**config.mk**
```make
export PLATFORM = asap7
export DESIGN_NAME = serial_word_tx_flat
export DESIGN_NICKNAME = d
export VERILOG_FILES = /design/src/rtl/serial_tx_pkg.sv /design/src/rtl/serial_word_tx_if.sv /design/src/rtl/piso_shift_reg.sv /design/src/rtl/serial_word_tx.sv /design/src/flat_wrapper.sv
export SDC_FILE = /design/constraint.sdc
export NUM_CORES = 1
export LEC_CHECK = 0
export BUFFER_PORTS_ARGS = -buffer_cell BUFx2_ASAP7_75t_R
export CAP_MARGIN = 30
export CORE_AREA = 1 1 5.7 5.9
export CORNER = TC
export CTS_CLUSTER_DIAMETER = 15
export DETAILED_ROUTE_END_ITERATION = 6
export DIE_AREA = 0 0 6.7 6.9
export GPL_ROUTABILITY_DRIVEN = 0
export HOLD_SLACK_MARGIN = 3.0
export PLACE_DENSITY = 0.78
export REMOVE_ABC_BUFFERS = 1
export SETUP_SLACK_MARGIN = 15.0
export SLEW_MARGIN = 20
export SYNTH_ARGS = -nofsm -noshare
export SYNTH_HDL_FRONTEND = slang
export SYNTH_SLANG_ARGS = --single-unit
```
**constraint.sdc**
```tcl
# times in ps, capacitances in fF
create_clock -name clk -period 490 [get_ports clk]
set_input_delay 24.5 -clock clk [delete_from_list [all_inputs] [get_ports clk]]
set_output_delay 24.5 -clock clk [all_outputs]
set_load 3 [all_outputs]
```
**src/rtl/serial_tx_pkg.sv**
```systemverilog
// Shared types for the serial word transmitter.
//   tx_state_t : frame FSM states (IDLE, CLEAR, SHIFT, GAP)
package serial_tx_pkg;

   typedef enum logic [1:0] {
      IDLE  = 2'd0,
      CLEAR = 2'd1,
      SHIFT = 2'd2,
      GAP   = 2'd3
   } tx_state_t;

endpackage

```
**src/rtl/serial_word_tx_if.sv**
```systemverilog
// Bundle of the word handshake and the serial/detector-side outputs.
//   in_data/in_valid/in_ready : parallel word handshake (producer -> transmitter)
//   x/bit_valid/last_bit      : serial bit stream, MSB first
//   det_rst_n                 : active-low detector clear, one pulse per frame
//   busy                      : frame in progress
// master = word producer / detector side, slave = transmitter.
interface serial_word_tx_if #(
   parameter int unsigned WIDTH = 8
) ();
   logic [WIDTH-1:0] in_data;
   logic             in_valid;
   logic             in_ready;
   logic             x;
   logic             bit_valid;
   logic             last_bit;
   logic             det_rst_n;
   logic             busy;

   modport master (
      output in_data, in_valid,
      input  in_ready, x, bit_valid, last_bit, det_rst_n, busy
   );

   modport slave (
      input  in_data, in_valid,
      output in_ready, x, bit_valid, last_bit, det_rst_n, busy
   );
endinterface

```
**src/rtl/piso_shift_reg.sv**
```systemverilog
// Parallel-in, serial-out shift register, MSB first.
//   clk, rst   : clock, synchronous active-high reset (clears the register)
//   load_i     : capture d_i (takes priority over shift_en_i)
//   shift_en_i : shift left by one, zero fill
//   d_i        : parallel word
//   msb_o      : current MSB, registered
module piso_shift_reg #(
   parameter int unsigned WIDTH = 8
) (
   input  logic             clk,
   input  logic             rst,
   input  logic             load_i,
   input  logic             shift_en_i,
   input  logic [WIDTH-1:0] d_i,
   output logic             msb_o
);

   logic [WIDTH-1:0] sr_q, sr_d;

   always_comb begin
      sr_d = sr_q;
      if (load_i) begin
         sr_d = d_i;
      end else if (shift_en_i) begin
         sr_d = {sr_q[WIDTH-2:0], 1'b0};
      end
   end

   always_ff @(posedge clk) begin
      if (rst) begin
         sr_q <= '0;
      end else begin
         sr_q <= sr_d;
      end
   end

   assign msb_o = sr_q[WIDTH-1];

endmodule

```
**src/rtl/serial_word_tx.sv**
```systemverilog
// Serial word transmitter: accepts a WIDTH-bit word on a valid/ready handshake,
// pulses the detector clear for one cycle, then shifts the word out MSB first,
// followed by GAP_CYCLES idle cycles.
//   clk    : clock, all logic on posedge
//   rst    : synchronous active-high reset; aborts any frame in progress
//   bus_io : word handshake in, serial bit stream and detector clear out
module serial_word_tx
   import serial_tx_pkg::*;
#(
   parameter int unsigned WIDTH      = 8,
   parameter int unsigned GAP_CYCLES = 1
) (
   input  logic                   clk,
   input  logic                   rst,
   serial_word_tx_if.slave        bus_io
);

   localparam int unsigned     CntW    = $clog2(WIDTH);
   localparam int unsigned     GapW    = (GAP_CYCLES > 1) ? $clog2(GAP_CYCLES) : 1;
   localparam logic [CntW-1:0] BitLast = CntW'(WIDTH - 1);
   localparam logic [GapW-1:0] GapLast = (GAP_CYCLES > 0) ? GapW'(GAP_CYCLES - 1) : '0;

   tx_state_t       state_q, state_d;
   logic [CntW-1:0] bit_cnt_q, bit_cnt_d;
   logic [GapW-1:0] gap_cnt_q, gap_cnt_d;
   logic            load, shift_en, msb;

   piso_shift_reg #(
      .WIDTH (WIDTH)
   ) u_piso (
      .clk        (clk),
      .rst        (rst),
      .load_i     (load),
      .shift_en_i (shift_en),
      .d_i        (bus_io.in_data),
      .msb_o      (msb)
   );

   always_comb begin
      state_d   = state_q;
      bit_cnt_d = bit_cnt_q;
      gap_cnt_d = gap_cnt_q;
      load      = 1'b0;
      shift_en  = 1'b0;
      case (state_q)
         IDLE: begin
            // in_ready is high throughout IDLE, so in_valid alone completes the handshake
            if (bus_io.in_valid) begin
               load    = 1'b1;
               state_d = CLEAR;
            end
         end
         CLEAR: begin
            bit_cnt_d = '0;
            state_d   = SHIFT;
         end
         SHIFT: begin
            shift_en = 1'b1;
            if (bit_cnt_q == BitLast) begin
               bit_cnt_d = '0;
               gap_cnt_d = '0;
               state_d   = (GAP_CYCLES > 0) ? GAP : IDLE;
            end else begin
               bit_cnt_d = bit_cnt_q + 1'b1;
            end
         end
         GAP: begin
            if (gap_cnt_q == GapLast) begin
               gap_cnt_d = '0;
               state_d   = IDLE;
            end else begin
               gap_cnt_d = gap_cnt_q + 1'b1;
            end
         end
         default: state_d = IDLE;
      endcase
   end

   always_ff @(posedge clk) begin
      if (rst) begin
         state_q   <= IDLE;
         bit_cnt_q <= '0;
         gap_cnt_q <= '0;
      end else begin
         state_q   <= state_d;
         bit_cnt_q <= bit_cnt_d;
         gap_cnt_q <= gap_cnt_d;
      end
   end

   // Outputs decode registered state only; rst also holds the detector clear
   // low so the detector is wiped together with an aborted frame.
   always_comb begin
      bus_io.in_ready  = (state_q == IDLE);
      bus_io.bit_valid = (state_q == SHIFT);
      bus_io.x         = (state_q == SHIFT) & msb;
      bus_io.last_bit  = (state_q == SHIFT) && (bit_cnt_q == BitLast);
      bus_io.det_rst_n = ~(rst | (state_q == CLEAR));
      bus_io.busy      = (state_q != IDLE);
   end

endmodule

```
**src/flat_wrapper.sv**
```systemverilog
// flat-port wrapper written by rule: the top's interface ports become plain ports
module serial_word_tx_flat import serial_tx_pkg::*;
#(
   parameter int unsigned WIDTH      = 8,
   parameter int unsigned GAP_CYCLES = 1
)
  (clk, rst, bus_io_in_data, bus_io_in_valid, bus_io_in_ready, bus_io_x, bus_io_bit_valid, bus_io_last_bit, bus_io_det_rst_n, bus_io_busy);
  serial_word_tx_if #(.WIDTH(WIDTH)) bus_io_i ();
  input  logic clk;
  input  logic rst;
  input wire logic [$bits(bus_io_i.in_data)-1:0] bus_io_in_data;
  input wire logic [$bits(bus_io_i.in_valid)-1:0] bus_io_in_valid;
  output wire logic [$bits(bus_io_i.in_ready)-1:0] bus_io_in_ready;
  output wire logic [$bits(bus_io_i.x)-1:0] bus_io_x;
  output wire logic [$bits(bus_io_i.bit_valid)-1:0] bus_io_bit_valid;
  output wire logic [$bits(bus_io_i.last_bit)-1:0] bus_io_last_bit;
  output wire logic [$bits(bus_io_i.det_rst_n)-1:0] bus_io_det_rst_n;
  output wire logic [$bits(bus_io_i.busy)-1:0] bus_io_busy;
  assign bus_io_i.in_data = bus_io_in_data;
  assign bus_io_i.in_valid = bus_io_in_valid;
  assign bus_io_in_ready = bus_io_i.in_ready;
  assign bus_io_x = bus_io_i.x;
  assign bus_io_bit_valid = bus_io_i.bit_valid;
  assign bus_io_last_bit = bus_io_i.last_bit;
  assign bus_io_det_rst_n = bus_io_i.det_rst_n;
  assign bus_io_busy = bus_io_i.busy;
  serial_word_tx #(.WIDTH(WIDTH), .GAP_CYCLES(GAP_CYCLES)) u_core (.clk(clk), .rst(rst), .bus_io(bus_io_i));
endmodule
```
==> results of run 1 <==
## path summary, 6_finish.rpt
path	startpoint	to	slack [ps]	cells past startpoint
min	rst	u_core.state_q[0]	7	2
min reg2reg	u_core.u_piso.sr_q[6]	u_core.u_piso.sr_q[6]	73	2
max	u_core.state_q[1]	bus_io_last_bit	185	5
max reg2reg	u_core.state_q[1]	u_core.u_piso.sr_q[7]	228	4
## cells by family after synthesis
group | share of synthesized area [%]
flops | 35.9
simple gates | 13.9
xor+xnor | 1.66
compound gates | 29.5
buf+inv | 19.0
## routing by layer
metal  global-route usage (%)  wire length [um]
M6                          0                 0
M2                       10.5                62
M7                          0                 0
M3                       8.57                79
M5                       2.80                 8
M4                       2.36                16
## final cells by class
type | count | share of cell area (%)
Multi-Input combinational cell | 39 | 39.2
Sequential cell | 13 | 31.2
Timing Repair Buffer | 16 | 9.59
Inverter | 22 | 9.47
Tap cell | 34 | 8.15
Clock buffer | 4 | 2.40
## cell usage in the layout (no fill, tap or decap)
master / n
AND2x2: 4
AND3x1: 1
AO221x1: 7
AO32x1: 2
AOI211x1: 1
AOI21x1: 1
BUFx2: 20
DFFHQNx1: 13
INVx1: 12
INVx2: 8
INVx3: 1
INVx4: 1
NAND2x2: 2
NOR2x1: 2
OA211x2: 1
OA21x2: 2
OAI21x1: 2
OAI22x1: 7
OR2x2: 1
OR3x1: 2
OR4x1: 3
XNOR2x1: 1
## critical path, cell delays in order (launching register included)
cell      delay [ps]
DFFHQNx1         116
INVx4             29
NAND2x2           19
OR4x1             41
INVx1              9
BUFx2             23
## power by group
part | total, W | switching (W) | internal [W] | leakage [nW]
registers | 0.0000383 | 0.00000352 | 0.0000348 | 2.92
clock network | 0.0000186 | 0.0000103 | 0.00000829 | 0.273
logic | 0.0000151 | 0.00000811 | 0.00000702 | 6.27
total | 0.0000720 | 0.0000219 | 0.0000501 | 9.47
## registers in the layout, summed over array words and instances (netlist names)
signal              flops
u_core.bit_cnt_q        3
u_core.state_q          2
u_core.u_piso.sr_q      8
## stage by stage
stage | util (%) | hold WS [ps] | setup WS, ps
3_3_place_gp | 55.7 | 55.2 | 230
4_1_cts | 57.0 | 5.88 | 186
6_report | 57.0 | 6.66 | 185
3_5_place_dp | 55.7 | 55.7 | 227
5_1_grt | 57.0 | 6.14 | 175
2_1_floorplan | - | 20.2 | 244
==> results by group, run 1 <==
Outcome
  – Status: finished clean

Routing
  – First-pass detailed-route iteration total: 5
  – Wirelength per Cell: 1.30 um
  – DR vias: 712
  – DRC Markers: 0
  – WL final: 167 um
  – Via density: 5.56
  – DRT iter0 DRCs: 28
  – DRT antenna net count: 0

Worst setup path
  – CP Launch Type: flop
  – WS Path Type: reg2out
  – CP arrival: 280 ps
  – Endpoint class of the critical path: output pin
  – CP Max Fanout: 15
  – Required @ worst endpoint: 466 ps

Layout
  – FF+latch area: 3.79 um^2
  – Ant diodes: 0
  – Non-Filler Instances: 128
  – Fill cell count: 129
  – Finished Cell Area: 12.2 um^2
  – Area growth, synth to finish: 15.0%
  – Share of cells above drive strength 1: 42.6%
  – Net count, final: 106
  – Footprint of the multi-input gates: 4.77 um^2

Synthesis
  – Synth top area share: 35.9%
  – Mapped Area: 10.6 um^2
  – Cell taking the most area after synthesis: DFFHQNx1
  – Synth cell types: 25
  – Syn Area/Cell: 0.134 um^2
  – Yosys reg bits: 13
  – Warnings, synthesis: 1
  – Ys flop type: DFFHQNx1
  – Synth top area cells: DFFHQNx1, AO221x1, OAI22x1
  – Syn Inst Count: 79
  – Top cells by count, synth: DFFHQNx1, INVx1, INVx2
  – Top-count cell post-synth: DFFHQNx1
  – Seq/Total Area, Yosys: 35.9%
  – Post-synth ARST share: 0%

Power and ir drop
  – Total power: 0.0000720 W
  – Pwr Density: 5920 nW/um^2
  – Leakage: 9.47 nW
  – Peak supply drop: 0.00180 V

GRT
  – Grt ovf: 0
  – Total GRT Usage: 4.89%
  – Largest net degree at the start of global routing: 16
  – Number of global-route vias before repair: 695
  – First-pass GRT wire length: 285 um

Clock tree
  – Post-CTS setup buffers: 0
  – Clk pin slew, worst setup/hold paths: 25 ps
  – Hold Buf Count CTS: 0
  – CTS buffer count: 3
  – H-tree depth: 1
  – Max clock buf depth: 2
  – Clock latency on the worst-skew pair: 42 ps
  – Gates resized, CTS repair: 0
  – CTS Root Cell: BUFx2
  – Sink Count: 13
  – CTS tree: done

STA
  – Setup TNS: 0 ps
  – Period utilization: 62.2%
  – Final Hold Violating Endpoints: 0
  – Actual slew at the worst max-slew pin: 169 ps
  – Slew Viols, Final: 0
  – Slew Limit Headroom: 47.1%
  – Worst Skew: 3.02 ps
  – Min Tclk post-route: 305 ps
  – Setup violators final: 0
  – Max frequency: 3280 MHz
  – RSZ-0062 raised after global routing: no

Die
  – Die height: 6.90 um
  – Die ar.: 46.2 um^2
  – Std-Cell Rows: 17
  – Initial Utilization: 49.6%
  – Core area: 21.3 um^2
  – Number of I/O pins: 17
  – Die Width: 6.70 um

Min path
  – Path type of the worst min-delay path: in2reg

Flow run
  – Max cap viols: 0

Placement
  – Post-DP HPWL: 125 um
  – Placed instance area: 11.9 um^2
  – Dpl cells: 124
  – # port buffers: 16
(Power assumes the default switching activity.)
==> run 2, diff against run 1 <==
CORE_AREA = 1 1 5.8 6   (was 1 1 5.7 5.9)
DIE_AREA = 0 0 6.8 7   (was 0 0 6.7 6.9)
PLACE_DENSITY = 0.79   (was 0.78)
clock period = 270 ps   (was 490 ps; I/O delays follow)
==> results by group, run 2 (synthesized netlist as in run 1, its figures left out) <==
Outcome
  – Status: finished clean

Routing
  – First-pass detailed-route iteration total: 3 (-2)
  – Routed length on M3: 82 um (+3.8%)
  – WL final: 176 um (+5.4%)
  – Wirelength per Cell: 1.30 um (about the same)
  – DRC Markers: 0 (unchanged)
  – DR vias: 718 (+0.84%)
  – DRT iter0 DRCs: 33 (+18%)
  – Routed wl M4: 17 um (+6.3%)
  – DRT M2 WL: 66 um (+6.5%)
  – Via density: 5.32 (-4.4%)
  – DRT antenna net count: 0 (unchanged)
  – Top Layer Used: M5

Worst setup path
  – Required @ worst endpoint: 257 ps (-209 ps)
  – Reg2Reg Depth: 4 (unchanged)
  – Endpoint class of the critical path: output pin
  – CP Launch Type: flop
  – RR Endpoint: u_core.u_piso.sr_q[0]
  – CP Max Fanout: 8 (-7)
  – WS Path Type: reg2out
  – CP arrival: 230 ps (-51 ps)
  – Setup crit end: bus_io_last_bit
  – FF-to-FF Start: u_core.state_q[0]
  – FF-to-FF setup slack: 63 ps (-165 ps)
  – CP Launch Point: u_core.state_q[0]

Clock tree
  – CTS tree: done
  – Clock latency on the worst-skew pair: 42 ps (about the same)
  – Sink Count: 13 (unchanged)
  – H-tree depth: 1 (unchanged)
  – CTS Root Cell: BUFx2
  – Max clock buf depth: 2 (unchanged)
  – Clk pin slew, worst setup/hold paths: 25 ps (about the same)
  – CTS buffer count: 3 (unchanged)

Die
  – Initial Utilization: 45.8% (-3.8 points)
  – Die Width: 6.80 um (+1.5%)
  – Die height: 7 um (+1.4%)
  – Die ar.: 47.6 um^2 (+3.0%)
  – Std-Cell Rows: 18 (+1)
  – Core area: 23.1 um^2 (+8.3%)
  – Number of I/O pins: 17 (unchanged)

STA
  – Period utilization: 90.1%
  – Setup violators final: 0 (unchanged)
  – Setup TNS: 0 ps (unchanged)
  – Slew Limit Headroom: 72.5% (+25 points)
  – Actual slew at the worst max-slew pin: 88.0 ps (-81.3 ps)
  – Worst Skew: 3.40 ps (+0.381 ps)
  – Final Hold Violating Endpoints: 0 (unchanged)
  – Max frequency: 4110 MHz
  – Slew Viols, Final: 0 (unchanged)
  – RSZ-0062 raised after global routing: no
  – Min Tclk post-route: 243 ps

Layout
  – Biggest regs: u_core.u_piso.sr_q (8), u_core.bit_cnt_q (3), u_core.state_q (2)
  – Final Util: 54.8% (-2.2 points)
  – Biggest register: u_core.u_piso.sr_q
  – Share of cells above drive strength 1: 46.5% (+3.9 points)
  – Finished Cell Area: 12.7 um^2 (+4.1%)
  – Commonest non-fill, non-tap cell in the layout: BUFx2
  – Ant diodes: 0 (unchanged)
  – Most frequent cells in the layout: BUFx2, INVx1, DFFHQNx1
  – Area growth, synth to finish: 19.7%
  – Max reg flops: 8 (unchanged)
  – Net count, final: 111 (+4.7%)

Power and ir drop
  – Peak supply drop: 0.00360 V (+100%)
  – Leakage: 10.2 nW (+8.0%)
  – Pwr Density: 10500 nW/um^2 (+77%)

GRT
  – Number of global-route vias before repair: 732 (+5.3%)
  – Total GRT Usage: 5.09% (+0.20 points)
  – Grt ovf: 0 (unchanged)
  – First-pass GRT wire length: 298 um (+4.6%)
  – Largest net degree at the start of global routing: 11 (-5)

Placement
  – Post-DP HPWL: 126 um (+0.80%)
  – Placed instance area: 12.1 um^2 (+2.0%)
  – # port buffers: 16 (unchanged)

Min path
  – Path type of the worst min-delay path: in2reg

Flow run
  – Max cap viols: 0 (unchanged)
## run 2: changes by cell type in the layout (fill, tap and decap cells not counted)
cell,change
BUFx3,+4
DFFHQNx1,-1
BUFx2,+1
DFFHQNx2,+1
## run 2: layer usage
layer  track usage, %  vias up
M7                  0        -
M6                  0        0
M5               2.22        0
M4               3.80       12
M3               9.05       33
M2               10.2      366
M1                  -      307
## run 2: final cells by class
cell class                      instances  area [um^2]
Fill cell                             119         10.4
Multi-Input combinational cell         39         4.77
Sequential cell                        13         3.81
Timing Repair Buffer                   21         1.59
Inverter                               22         1.15
Tap cell                               36         1.05
Clock buffer                            4        0.292
## run 2: worst min-delay path by stage
stage | cells after the start | startpoint | end | slack [ps]
finish | 3 | bus_io_in_data[0] | u_core.u_piso.sr_q[0] | 9
global route | 3 | bus_io_in_data[0] | u_core.u_piso.sr_q[0] | 8
CTS | 3 | bus_io_in_data[0] | u_core.u_piso.sr_q[0] | 9
detailed placement | 2 | rst | u_core.state_q[0] | 45
global placement | 2 | rst | u_core.state_q[0] | 44
floorplan | 1 | rst | u_core.state_q[0] | 9
## run 2: critical path, cell delays in order, from the launching register on
cell and delay [ps]:
DFFHQNx1 90, NAND2x2 23, OR4x1 40, INVx1 9, BUFx2 23
## run 2: through the flow
step / worst slack [ps] / hold slack [ps] / power [W] / cells
2_1_floorplan: 24.4 / 9.19 / 0.0000916 / 74
3_3_place_gp: 51.4 / 43.7 / 0.0000996 / 128
3_5_place_dp: 49.2 / 44.9 / 0.0000999 / 128
4_1_cts: 21.1 / 8.59 / 0.000132 / 133
5_1_grt: 18.2 / 7.60 / 0.000137 / 135
6_report: 26.6 / 8.72 / 0.000133 / 135
## run 2: power by group
group / switching [W] / internal, W / total, W
logic: 0.0000172 / 0.0000141 / 0.0000313
registers: 0.00000433 / 0.0000632 / 0.0000675
clock network: 0.0000189 / 0.0000150 / 0.0000340
total: 0.0000405 / 0.0000923 / 0.000133
## run 2: timing repair
item / in CTS / in global routing
setup buffers: 0 / 2
setup endpoints to repair: 1 / 1
cloned: 0 / 0
hold buffers: 1 / 0
resized for setup: 1 / 0
endpoints found under the hold margin: 1 / 0
==> run 3, diff against run 2 <==
REMOVE_ABC_BUFFERS = not set   (was 1)
==> results by group, run 3 (synthesized netlist as in run 1, its figures left out) <==
Outcome
  – Status: finished clean

Routing
  – WL final: 170 um (-3.4%)
  – Top Layer Used: M5
  – Via density: 5.29 (-0.56%)
  – Routed length on M3: 75 um (-8.5%)
  – DR vias: 714 (-0.56%)
  – Routed wl M4: 18 um (+5.9%)
  – DRC Markers: 0 (unchanged)
  – Wirelength per Cell: 1.26 um (-3.4%)
  – First-pass detailed-route iteration total: 3 (unchanged)
  – DRT antenna net count: 0 (unchanged)
  – DRT iter0 DRCs: 25 (-24%)
  – DRT M2 WL: 65 um (-1.5%)

Layout
  – Share of cells above drive strength 1: 46.5% (unchanged)
  – Biggest register: u_core.u_piso.sr_q
  – Commonest non-fill, non-tap cell in the layout: BUFx2
  – Ant diodes: 0 (unchanged)
  – Net count, final: 111 (unchanged)
  – Final Util: 54.8% (unchanged)
  – Biggest regs: u_core.u_piso.sr_q (8), u_core.bit_cnt_q (3), u_core.state_q (2)
  – Area growth, synth to finish: 19.7% (unchanged)
  – Finished Cell Area: 12.7 um^2 (unchanged)
  – Most frequent cells in the layout: BUFx2, INVx1, DFFHQNx1
  – Max reg flops: 8 (unchanged)

Worst setup path
  – Required @ worst endpoint: 257 ps (about the same)
  – Endpoint class of the critical path: output pin
  – FF-to-FF setup slack: 64 ps (about the same)
  – RR Endpoint: u_core.u_piso.sr_q[3]
  – CP Launch Type: flop
  – Worst path slowest cell: DFFHQNx1
  – Worst Path Buf+Inv: 3 (+1)
  – CP arrival: 217 ps (-13 ps)
  – Stages on worst setup path: 5 (+1)
  – CP top delay family: buffers and inverters
  – Reg2Reg Depth: 5 (+1)
  – FF-to-FF Start: u_core.state_q[1]
  – Setup crit end: bus_io_last_bit
  – WS Path Type: reg2out
  – CP Launch Point: u_core.state_q[0]
  – Crit-path cells: BUFx3 > NAND2x2 > OR4x1 > INVx1 > BUFx2
  – CP Max Fanout: 10 (+2)
  – Delay of the slowest critical-path stage: 57 ps (-33 ps)

Min path
  – HP Start: bus_io_in_data[0]
  – Path type of the worst min-delay path: in2reg

Clock tree
  – Sink Count: 13 (unchanged)
  – Max clock buf depth: 2 (unchanged)
  – CTS tree: done
  – H-tree depth: 1 (unchanged)
  – CTS Root Cell: BUFx2
  – CTS buffer count: 3 (unchanged)
  – Clk pin slew, worst setup/hold paths: 23 ps (-2 ps)
  – Clock latency on the worst-skew pair: 41 ps (about the same)

STA
  – Worst Skew: 2.44 ps (-0.963 ps)
  – Min Tclk post-route: 230 ps (-13.3 ps)
  – Slew Limit Headroom: 80.9% (+8.4 points)
  – RSZ-0062 raised after global routing: no
  – Setup violators final: 0 (unchanged)
  – Slew Viols, Final: 0 (unchanged)
  – Actual slew at the worst max-slew pin: 61.1 ps (-27.0 ps)
  – Hold_ws: 11.3 ps (+2.57 ps)
  – Final Hold Violating Endpoints: 0 (unchanged)
  – Period utilization: 85.2% (-4.9 points)
  – Max frequency: 4350 MHz (+5.8%)
  – Setup TNS: 0 ps (unchanged)
  – Post-route setup slack: 39.9 ps (+13.3 ps)

Flow run
  – Max cap viols: 0 (unchanged)

GRT
  – Total GRT Usage: 4.76% (-0.32 points)
  – First-pass GRT wire length: 279 um (-6.4%)
  – Largest net degree at the start of global routing: 11 (unchanged)
  – Number of global-route vias before repair: 703 (-4.0%)
  – Grt ovf: 0 (unchanged)

Die
  – Number of I/O pins: 17 (unchanged)
  – Die Width: 6.80 um (unchanged)
  – Die ar.: 47.6 um^2 (unchanged)
  – Initial Utilization: 45.8% (unchanged)
  – Std-Cell Rows: 18 (unchanged)
  – Die height: 7 um (unchanged)
  – Core area: 23.1 um^2 (unchanged)

Power and ir drop
  – Peak supply drop: 0.00438 V (+22%)
  – Leakage: 10.2 nW (-0.17%)
  – Pwr Density: 10400 nW/um^2 (-0.91%)

Placement
  – Dpl ws: 50.9 ps (+1.71 ps)
  – Post-DP HPWL: 129 um (+2.3%)
  – Placed instance area: 12.1 um^2 (unchanged)
  – # port buffers: 16 (unchanged)

Synthesis
  – Syn nets: 90
==> run 3: worst min-delay path by stage <==
stage | end | slack [ps] | cells after the start
after floorplan | u_core.state_q[0] | 38 | 2
after global placement | u_core.state_q[0] | 45 | 2
after detailed placement | u_core.state_q[0] | 44 | 2
after CTS | u_core.u_piso.sr_q[0] | 11 | 3
after global routing | u_core.u_piso.sr_q[0] | 10 | 3
final | u_core.u_piso.sr_q[0] | 11 | 3
==> run 3: routing by layer <==
layer  vias up  GRT usage [%]
M7           -              0
M5           0           2.93
M3          38           8.20
M2         359           10.1
M1         306              -
M4          11           2.60
M6           0              0
==> run 3: tightest hold or removal path, delay by kind of cell <==
kind                   cells  cell delay, ps
AO/OA/AOI/OAI              1              22
AND/OR/NAND/NOR            1              18
buffers and inverters      1              15
==> run 3: final cells by class <==
type	count	area (um^2)
Fill cell	124	10.4
Timing Repair Buffer	21	1.59
Tap cell	36	1.05
Inverter	22	1.15
Multi-Input combinational cell	39	4.77
Sequential cell	13	3.81
Clock buffer	4	0.292
==> run 3: timing repair <==
item                       4_1_cts  5_1_grt
hold buffers                     1        0
setup endpoints to repair        1        1
setup buffers                    1        1
gates resized for setup          1        0
pin swaps                        0        0
hold endpoints to repair         1        0
==> run 3: metrics by stage <==
stage	instances	power (W)
final	135	0.000132
after global routing	135	0.000136
after CTS	134	0.000132
after detailed placement	128	0.0000999
after global placement	128	0.0000997
after floorplan	79	0.0000967
==> run 3: power by group <==
part | leakage [nW] | switching (W) | internal [W]
clock | 0.273 | 0.0000177 | 0.0000150
combinational | 6.97 | 0.0000183 | 0.0000140
sequential | 2.97 | 0.00000324 | 0.0000633
total | 10.2 | 0.0000393 | 0.0000923
